### src/rtl/mmu_sequencer_pkg.sv
// Shared types and width helpers for the systolic-array MMU sequencer.
// Holds the sequencer state enumeration, the default parameter values and
// the functions that derive address, lane-index and beat-count widths.
package mmu_sequencer_pkg;

  localparam int unsigned DEF_N        = 2;
  localparam int unsigned DEF_ACC_W    = 16;
  localparam int unsigned DEF_OUT_W    = 8;
  localparam int unsigned DEF_PIPE_LAT = 1;

  typedef enum logic [2:0] {
    ST_IDLE,
    ST_LOAD,
    ST_COMPUTE,
    ST_WAIT,
    ST_DRAIN
  } state_t;

  // Operand memory holds both A and B: 2*N*N words.
  function automatic int unsigned calc_aw(input int unsigned n);
    return $clog2(2 * n * n);
  endfunction

  // Per-lane operand index width, never narrower than one bit.
  function automatic int unsigned calc_iw(input int unsigned n);
    return (n < 2) ? 1 : $clog2(n);
  endfunction

  // Host beats needed to carry one accumulator result.
  function automatic int unsigned calc_bpr(input int unsigned acc_w, input int unsigned out_w);
    return acc_w / out_w;
  endfunction

endpackage

### src/rtl/mmu_sequencer_result_serializer.sv
// Snapshots the array results and streams them to the host as OUT_W beats,
// row-major by element, most significant slice first.
// Ports: load (capture c_flat and present the first beat), c_flat,
//        out_data/out_valid/out_ready (host stream), last_c (final beat is
//        being accepted this cycle), done (pulse after the final accept).
module result_serializer
  import mmu_sequencer_pkg::*;
#(
  parameter int unsigned N     = DEF_N,
  parameter int unsigned ACC_W = DEF_ACC_W,
  parameter int unsigned OUT_W = DEF_OUT_W
) (
  input  logic                   clk,
  input  logic                   rst_n,
  input  logic                   load,
  input  logic [N*N*ACC_W-1:0]   c_flat,
  output logic [OUT_W-1:0]       out_data,
  output logic                   out_valid,
  input  logic                   out_ready,
  output logic                   last_c,
  output logic                   done
);

  localparam int unsigned BPR = calc_bpr(ACC_W, OUT_W);
  localparam int unsigned EW  = $clog2(N * N);
  localparam int unsigned SW  = (BPR < 2) ? 1 : $clog2(BPR);

  logic [N*N*ACC_W-1:0] snap_q;
  logic [EW-1:0]        elem_q, elem_d;
  logic [SW-1:0]        slc_q, slc_d;
  logic                 accept_c;

  // Slice s of element e; slice BPR-1 is the most significant.
  function automatic logic [OUT_W-1:0] pick(input logic [N*N*ACC_W-1:0] v,
                                            input logic [EW-1:0] e,
                                            input logic [SW-1:0] s);
    return v[(int'(e) * int'(ACC_W) + int'(s) * int'(OUT_W)) +: OUT_W];
  endfunction

  assign accept_c = out_valid && out_ready;
  assign last_c   = accept_c && (elem_q == EW'(N * N - 1)) && (slc_q == '0);

  // Beat position following the current one.
  always_comb begin
    elem_d = elem_q;
    slc_d  = slc_q;
    if (slc_q == '0) begin
      elem_d = elem_q + EW'(1);
      slc_d  = SW'(BPR - 1);
    end else begin
      slc_d = slc_q - SW'(1);
    end
  end

  // Snapshot, beat counters and registered beat output.
  always_ff @(posedge clk or negedge rst_n) begin
    if (!rst_n) begin
      snap_q    <= '0;
      elem_q    <= '0;
      slc_q     <= '0;
      out_data  <= '0;
      out_valid <= 1'b0;
      done      <= 1'b0;
    end else begin
      done <= 1'b0;
      if (load) begin
        snap_q    <= c_flat;
        elem_q    <= '0;
        slc_q     <= SW'(BPR - 1);
        out_valid <= 1'b1;
        out_data  <= pick(c_flat, EW'(0), SW'(BPR - 1));
      end else if (accept_c) begin
        if (last_c) begin
          out_valid <= 1'b0;
          out_data  <= '0;
          done      <= 1'b1;
        end else begin
          elem_q   <= elem_d;
          slc_q    <= slc_d;
          out_data <= pick(snap_q, elem_d, slc_d);
        end
      end
    end
  end

endmodule

### src/rtl/mmu_sequencer.sv
// Job sequencer for an N x N systolic matrix unit: loads 2*N*N operand
// words, drives the skewed operand feed, waits for the array pipeline and
// drains the results to the host.
// Ports: load_en/transpose (operand load), mem_addr (write address),
//        clear/feed_valid/a_sel/b_sel/a_vld/b_vld (array feed control),
//        transpose_out (job mode), c_flat (array results),
//        out_data/out_valid/out_ready (result stream), busy, done.
module mmu_sequencer
  import mmu_sequencer_pkg::*;
#(
  parameter int unsigned N        = DEF_N,
  parameter int unsigned ACC_W    = DEF_ACC_W,
  parameter int unsigned OUT_W    = DEF_OUT_W,
  parameter int unsigned PIPE_LAT = DEF_PIPE_LAT,
  localparam int unsigned AW      = calc_aw(N),
  localparam int unsigned IW      = calc_iw(N)
) (
  input  logic                 clk,
  input  logic                 rst_n,
  input  logic                 load_en,
  input  logic                 transpose,
  input  logic [N*N*ACC_W-1:0] c_flat,
  input  logic                 out_ready,
  output logic [AW-1:0]        mem_addr,
  output logic                 clear,
  output logic                 feed_valid,
  output logic [N*IW-1:0]      a_sel,
  output logic [N*IW-1:0]      b_sel,
  output logic [N-1:0]         a_vld,
  output logic [N-1:0]         b_vld,
  output logic                 transpose_out,
  output logic [OUT_W-1:0]     out_data,
  output logic                 out_valid,
  output logic                 busy,
  output logic                 done
);

  localparam int unsigned WORDS = 2 * N * N;
  localparam int unsigned PL    = (PIPE_LAT == 0) ? 1 : PIPE_LAT;
  localparam int unsigned CW    = $clog2(3 * N + PL);

  state_t           state_q, state_d;
  logic [CW-1:0]    cnt_q, cnt_d;
  logic [AW-1:0]    addr_d;
  logic             trans_d;
  logic             clear_d;
  logic             feed_d;
  logic             busy_d;
  logic [N-1:0]     vld_d;
  logic [N*IW-1:0]  sel_d;
  logic             snap_load_c;
  logic             drain_last_c;

  // State and registered outputs.
  always_ff @(posedge clk or negedge rst_n) begin
    if (!rst_n) begin
      state_q       <= ST_IDLE;
      cnt_q         <= '0;
      mem_addr      <= '0;
      transpose_out <= 1'b0;
      clear         <= 1'b0;
      feed_valid    <= 1'b0;
      a_vld         <= '0;
      b_vld         <= '0;
      a_sel         <= '0;
      b_sel         <= '0;
      busy          <= 1'b0;
    end else begin
      state_q       <= state_d;
      cnt_q         <= cnt_d;
      mem_addr      <= addr_d;
      transpose_out <= trans_d;
      clear         <= clear_d;
      feed_valid    <= feed_d;
      a_vld         <= vld_d;
      b_vld         <= vld_d;
      a_sel         <= sel_d;
      b_sel         <= sel_d;
      busy          <= busy_d;
    end
  end

  // Next state, counters and next values of the registered outputs.
  always_comb begin
    state_d     = state_q;
    cnt_d       = cnt_q;
    addr_d      = mem_addr;
    trans_d     = transpose_out;
    snap_load_c = 1'b0;
    vld_d       = '0;
    sel_d       = '0;

    case (state_q)
      ST_IDLE: begin
        // The triggering beat is written at address 0.
        if (load_en) begin
          addr_d  = AW'(1);
          trans_d = transpose;
          state_d = ST_LOAD;
        end
      end
      ST_LOAD: begin
        if (load_en) begin
          if (mem_addr == AW'(WORDS - 1)) begin
            addr_d  = '0;
            cnt_d   = '0;
            state_d = ST_COMPUTE;
          end else begin
            addr_d = mem_addr + AW'(1);
          end
        end
      end
      ST_COMPUTE: begin
        if (cnt_q == CW'(3 * N - 3)) begin
          cnt_d   = '0;
          state_d = ST_WAIT;
        end else begin
          cnt_d = cnt_q + CW'(1);
        end
      end
      ST_WAIT: begin
        if (cnt_q == CW'(PL - 1)) begin
          snap_load_c = 1'b1;
          state_d     = ST_DRAIN;
        end else begin
          cnt_d = cnt_q + CW'(1);
        end
      end
      ST_DRAIN: begin
        if (drain_last_c) state_d = ST_IDLE;
      end
      default: state_d = ST_IDLE;
    endcase

    feed_d  = (state_d == ST_COMPUTE);
    clear_d = feed_d && (state_q != ST_COMPUTE);
    busy_d  = (state_d != ST_IDLE);

    // Lane i carries operand k = t - i while 0 <= k < N.
    for (int i = 0; i < int'(N); i++) begin
      if (feed_d && (int'(cnt_d) >= i) && (int'(cnt_d) < i + int'(N))) begin
        vld_d[i]           = 1'b1;
        sel_d[i*IW +: IW]  = IW'(int'(cnt_d) - i);
      end
    end
  end

  result_serializer #(
    .N     (N),
    .ACC_W (ACC_W),
    .OUT_W (OUT_W)
  ) u_ser (
    .clk       (clk),
    .rst_n     (rst_n),
    .load      (snap_load_c),
    .c_flat    (c_flat),
    .out_data  (out_data),
    .out_valid (out_valid),
    .out_ready (out_ready),
    .last_c    (drain_last_c),
    .done      (done)
  );

endmodule

### config.mk
export PLATFORM = ihp-sg13g2
export DESIGN_NAME = mmu_sequencer
export DESIGN_NICKNAME = d
export VERILOG_FILES = /design/src/rtl/mmu_sequencer_pkg.sv /design/src/rtl/mmu_sequencer_result_serializer.sv /design/src/rtl/mmu_sequencer.sv
export SDC_FILE = /design/constraint.sdc
export NUM_CORES = 1
export LEC_CHECK = 0
export BUFFER_PORTS_ARGS = -buffer_cell sg13g2_buf_2
export CAP_MARGIN = 20
export CORE_MARGIN = 22
export CORE_UTILIZATION = 55
export CTS_CLUSTER_SIZE = 6
export DETAILED_ROUTE_END_ITERATION = 8
export HOLD_SLACK_MARGIN = 0.06
export PLACE_DENSITY = 0.89
export SYNTH_ARGS = -nofsm -noshare
export SYNTH_HDL_FRONTEND = slang
export SYNTH_HIERARCHICAL = 1
export SYNTH_SLANG_ARGS = --single-unit
### constraint.sdc
create_clock -name clk -period 1.71 [get_ports clk]
set_clock_uncertainty 0.2 [all_clocks]
set_input_delay 0.513 -clock clk [delete_from_list [all_inputs] [get_ports clk]]
set_output_delay 0.513 -clock clk [all_outputs]
set_load 0.01 [all_outputs]
==> impl_metrics.yaml, run 1 <==
flow_run:
  cap_violations: 0
die:
  dieWidth_um: 163
  initial_utilization_pct: 56.2
  tapCellCount: 0
  io_pins: 94
  dieArea_sq_mm: 0.0267
  fp-row-count: 31
  core_area_sq_mm: 0.0139
  die_h_um: 163
timing:
  slew_violations: 0
  fin_crit_ns: 1.58
  drv_fanout: 1
  setup_viol: 0
  fin_crit_sh_pct: 92.3
  tightest_slew_ns: 0.350
  tns_ns: 0
  timing.fmax_mhz: 634
  relSlewSlack_pct: 86.0
  rsz0062_at_grt: "no"
  hold_violations: 0
pwr:
  switchingPower_w: 0.00166
  clockPowerShare_pct: 15.6
  p_leak_nw: 366
  switching_share_pct: 21.2
  pwr-share-comb_pct: 24.7
  p_int_w: 0.00616
  pwr-share-seq_pct: 59.7
  p_per_area_mw_per_mm2: 841
  ir_drop_mv: 6.56
drt:
  initialDrtViolationCount: 169
  first_pass_iters: 4
  ant_nets: 0
  vias: 2976
  remaining_drc_errors: 0
  postRouteWirelength_um: 14500
  via_per_inst: 6.41
  wl_per_cell_um: 31.3
global_routing:
  metal4_usage_pct: 0
  grt_util_metal3_pct: 12.4
  grt_util_metal2_pct: 19.1
  grt.busiest_layer: "Metal2"
  grt_pass1_wl_um: 22100
  grt_max_degree: 17
  antenna_found_initial: 0
  grt_pass1_vias: 3256
  track_usage_pct: 7.68
  grt-ovfl-total: 0
clock_network:
  clk_latency_ns: 0.34
  cts_sinks: 94
  cts_resized: 0
  post-cts-setup-buffers: 0
  clockBufferDepth: 2
  cts_root_buf: "buf_4"
  hold_buffers: 0
  clk_pin_slew_worst_paths_ns: 0.04
  cts_inserted_buffers: 17
  cts_tree: "done"
  htree_levels: 4
setup_path:
  critPathMaxFanout: 7
  crit_required_ns: 1.73
  startpoint_type: "flop"
  cp-end-kind: "flop"
  arrival_ns: 1.60
  crit_type: "flop to flop"
synthesis:
  ys.warnings.count: 4
  yosysUniqueCellTypes: 32
  ys_seq_area_share_pct: 58.8
  avgSynthCellArea_sq_um: 23.8
  synth.cell_area_sq_mm: 0.00784
  synthFlopType: "dfrbpq_1"
  ys_top_cells_by_area: "dfrbpq_1, mux2_1, mux4_1"
  synth_common_cells: "dfrbpq_1, mux2_1, nand2_1"
  synth_seq_cells: 94
  post-synth-top-count-cell: "dfrbpq_1"
  yosysTopAreaCell: "dfrbpq_1"
  synth_cells: 329
  synth_top_area_share_pct: 58.8
  synth_nets: 398
placement:
  placed_area_sq_mm: 0.00889
  place_hpwl_um: 11700
  placement.io_buffers: 93
  place_congestion: 0.530
min_path:
  min_path_type: "flop to flop"
finish:
  design_area_sq_mm: 0.00930
  diodes: 0
  area_growth_pct: 18.6
  n_fill_cell: 615
  layout.nets: 533
  drive_above_1_share_pct: 29.7
run_status:
  status: "finished, violations left"
  violations: "fanout limit"
-- metal layers --
layer / routed length [um] / part of all wire (%) / vias up
Metal1: - / - / 1541
Metal2: 7570 / 52 / 1380
Metal3: 6580 / 45 / 55
Metal4: 349 / 2.4 / 0
Metal5: 0 / 0 / -
-- worst paths after layout --
path	from	to	slack, ns	cells past startpoint
setup / recovery	state_q[2]	u_ser/snap_q[6]	0.13	5
hold / removal	u_ser/snap_q[62]	u_ser/snap_q[62]	0.12	1
setup reg to reg	state_q[2]	u_ser/snap_q[6]	0.13	5
hold reg to reg	u_ser/snap_q[62]	u_ser/snap_q[62]	0.12	1
max in group asynchronous	rst_n	u_ser/out_data[3]	0.56	4
min in group asynchronous	rst_n	mem_addr[1]	0.23	1
-- critical path, stage by stage, from the launching register on --
cell,delay [ns]
dfrbpq_1,0.23
nand2b_2,0.18
nor3_2,0.33
buf_4,0.23
buf_2,0.12
mux2_1,0.17
-- state kept, by name, summed over array words and instances (netlist names) --
signal / count
u_ser/snap_q: 64
clear: 1
mem_addr: 3
u_ser/slc_q: 1
b_vld: 2
u_ser/out_data: 8
u_ser/out_valid: 1
transpose_out: 1
busy: 1
cnt_q: 3
state_q: 3
b_sel: 2
u_ser/elem_q: 2
u_ser/done: 1
feed_valid: 1
-- metrics by stage --
| step | hold WS, ns | worst slack (ns) | power, W | utilization (%) | cells |
|---|---|---|---|---|---|
| 6_report | 0.116 | 0.132 | 0.00782 | 66.7 | 464 |
| 5_1_grt | 0.122 | 0.0388 | 0.00815 | 66.7 | 464 |
| 4_1_cts | 0.120 | 0.123 | 0.00787 | 66.6 | 464 |
| 3_5_place_dp | 0.110 | 0.0938 | 0.00663 | 63.7 | 445 |
| 3_3_place_gp | 0.107 | 0.138 | 0.00654 | 63.7 | 444 |
| 2_1_floorplan | 0.0968 | 0.254 | 0.00604 | - | 329 |
-- power groups by stage --
stage	combinational (W)	sequential [W]	clock [W]
after floorplan	0.00146	0.00458	0
after global placement	0.00188	0.00466	0
after detailed placement	0.00192	0.00470	0
after CTS	0.00194	0.00468	0.00125
after global routing	0.00208	0.00475	0.00132
final	0.00193	0.00467	0.00122
-- cells in the final DEF (no fill, tap or decap), drive strengths merged --
cell type / n
mux2: 73
nor2b: 14
inv: 8
and3: 1
a22oi: 11
dfrbpq: 94
nor3: 4
mux4: 9
nand3: 10
nor4: 1
nand3b: 9
or4: 1
a21oi: 8
buf: 152
xnor2: 1
nor2: 12
a221oi: 7
nand4: 1
nand2b: 8
or2: 4
a21o: 5
nand2: 15
o21ai: 7
and2: 9
-- layout make-up --
| type | count | area [sq um] | area share [%] |
|---|---|---|---|
| flip-flops and latches | 94 | 4600 | 49.5 |
| multi-input cells | 210 | 2950 | 31.7 |
| repair buffers | 135 | 1310 | 14.1 |
| clock buffers | 17 | 392 | 4.21 |
| inverters | 6 | 32.7 | 0.351 |
| clock inverters | 2 | 10.9 | 0.117 |
-- kinds of logic (layout without fill, tap and decap cells) --
kind of cell | after synthesis | count (layout) | share of synthesized area, %
muxes | 82 | 82 | 21.3
DFF | 94 | 94 | 58.8
AOI/OAI and AO/OA | 38 | 38 | 5.37
xor gates and xnor gates | 1 | 1 | 0.185
buffers and inverters | 25 | 160 | 3.70
and+or+nand+nor | 89 | 89 | 10.7
(Power assumes the default switching activity.)
==> run 2, diff against run 1 <==
Settings changed: CAP_MARGIN 20 to 0, CORE_MARGIN 22 to unset.
==> impl_metrics.yaml, run 2 (synthesis results as in run 1) <==
timing:
  timing.fmax_mhz: 631
  drv_fanout: 1
  tns_ns: 0
  hold_ws_ns: 0.116
  slew_violations: 0
  setup_viol: 0
  hold_violations: 0
  fin_ws_ns: 0.125
  relSlewSlack_pct: 84.0
  fin_crit_sh_pct: 92.7
  tightest_slew_ns: 0.401
  rsz0062_at_grt: "no"
  fin_crit_ns: 1.59
global_routing:
  grt_pass1_wl_um: 21700
  grt_pass1_vias: 3274
  track_usage_pct: 8.18
  grt-ovfl-total: 0
  antenna_found_initial: 0
  grt_max_degree: 17
finish:
  n_fill_cell: 636
  largest_reg_flops: 64
  area_growth_pct: 17.8
  top_regs: "u_ser/snap_q: 64 flops, u_ser/out_data: 8 flops"
  drive_above_1_share_pct: 27.8
  diodes: 0
  stdcell_count: 468
  final_cell_mix: "buf_2, dfrbpq_1, mux2_1, buf_1, buf_8"
  final-seq-area_sq_mm: 0.00460
  layout.nets: 537
  multi_input_area_sq_mm: 0.00294
  largest-register: "u_ser/snap_q"
  layout_commonest_cell: "buf_2"
clock_network:
  clk_latency_ns: 0.34
  cts_root_buf: "buf_4"
  cts_tree: "done"
  clk_pin_slew_worst_paths_ns: 0.04
  hold_buffers: 0
  cts_sinks: 94
  cts_inserted_buffers: 17
  htree_levels: 4
  cts_resized: 0
  clockBufferDepth: 2
run_status:
  violations: "fanout limit"
  status: "finished, violations left"
die:
  initial_utilization_pct: 56.2
  dieWidth_um: 154
  die_h_um: 154
  fp-row-count: 31
  dieArea_sq_mm: 0.0238
  tapCellCount: 0
  core_area_sq_mm: 0.0139
  io_pins: 94
drt:
  remaining_drc_errors: 0
  ant_nets: 0
  wl_metal4_um: 381
  postRouteWirelength_um: 14000
  wl_metal3_um: 6260
  vias: 2996
  via_per_inst: 6.40
  wl_metal2_um: 7400
  first_pass_iters: 4
  initialDrtViolationCount: 162
  wl_per_cell_um: 30.0
  highest_layer: "Metal4"
placement:
  dp_slack_ns: 0.103
  place_hpwl_um: 11400
  dp_cells: 449
  place_congestion: 0.501
  placement.io_buffers: 93
pwr:
  switching_share_pct: 21.2
  p_leak_nw: 361
  p_per_area_mw_per_mm2: 843
  ir_drop_mv: 11.0
  pwr-share-seq_pct: 59.9
  switchingPower_w: 0.00165
  pwr-share-comb_pct: 24.5
  p_int_w: 0.00613
  clockPowerShare_pct: 15.6
setup_path:
  r2r_setup_slack_ns: 0.12
  critPathMaxFanout: 8
  startpoint_type: "flop"
  arrival_ns: 1.59
  crit_required_ns: 1.72
  crit_type: "flop to flop"
  cp-end-kind: "flop"
min_path:
  min_path_type: "flop to flop"
flow_run:
  cap_violations: 0
## run 2: power by group through the flow
stage | combinational, W | clock (W) | sequential, W
finish | 0.00191 | 0.00121 | 0.00467
global route | 0.00207 | 0.00132 | 0.00475
CTS | 0.00191 | 0.00123 | 0.00467
detailed placement | 0.00190 | 0 | 0.00470
global placement | 0.00185 | 0 | 0.00466
floorplan | 0.00146 | 0 | 0.00458
## run 2: final timing paths
path | startpoint | end | cells after the start
hold reg to reg | u_ser/snap_q[50] | u_ser/snap_q[50] | 1
min in group asynchronous | rst_n | u_ser/snap_q[37] | 1
setup reg to reg | cnt_q[2] | u_ser/out_data[3] | 7
hold / removal | u_ser/snap_q[50] | u_ser/snap_q[50] | 1
max in group asynchronous | rst_n | u_ser/snap_q[32] | 3
setup / recovery | cnt_q[2] | u_ser/out_data[3] | 7
## run 2: through the flow
stage / total power (W) / util (%) / area [sq um]
floorplan: 0.00604 / - / 7840
global placement: 0.00650 / 63.3 / 8830
detailed placement: 0.00660 / 63.3 / 8830
CTS: 0.00782 / 66.2 / 9240
global route: 0.00814 / 66.2 / 9240
finish: 0.00779 / 66.2 / 9240
## run 2: what timing repair did
action / in CTS / in global routing
hold endpoints to repair: 0 / 0
endpoints found under the setup margin: 0 / 1
setup buffers: 0 / 0
## run 2: cell type report
class / count / share of cell area [%]
clock buffers: 17 / 4.24
flip-flops and latches: 94 / 49.9
inverters: 6 / 0.354
clock inverters: 2 / 0.118
multi-input cells: 210 / 31.9
repair buffers: 139 / 13.6
## run 2: critical path, stage by stage, from the launching register on
cell      delay, ns
dfrbpq_1       0.21
nand2b_1       0.18
nor3_2         0.29
buf_8          0.16
buf_1          0.10
nor2_1         0.14
nand3b_1       0.09
nand3_1        0.09
## run 2: routing by layer
metal	vias up	track usage, %
Metal5	-	0
Metal4	0	0
Metal3	75	12.7
Metal2	1366	21.0
Metal1	1555	-
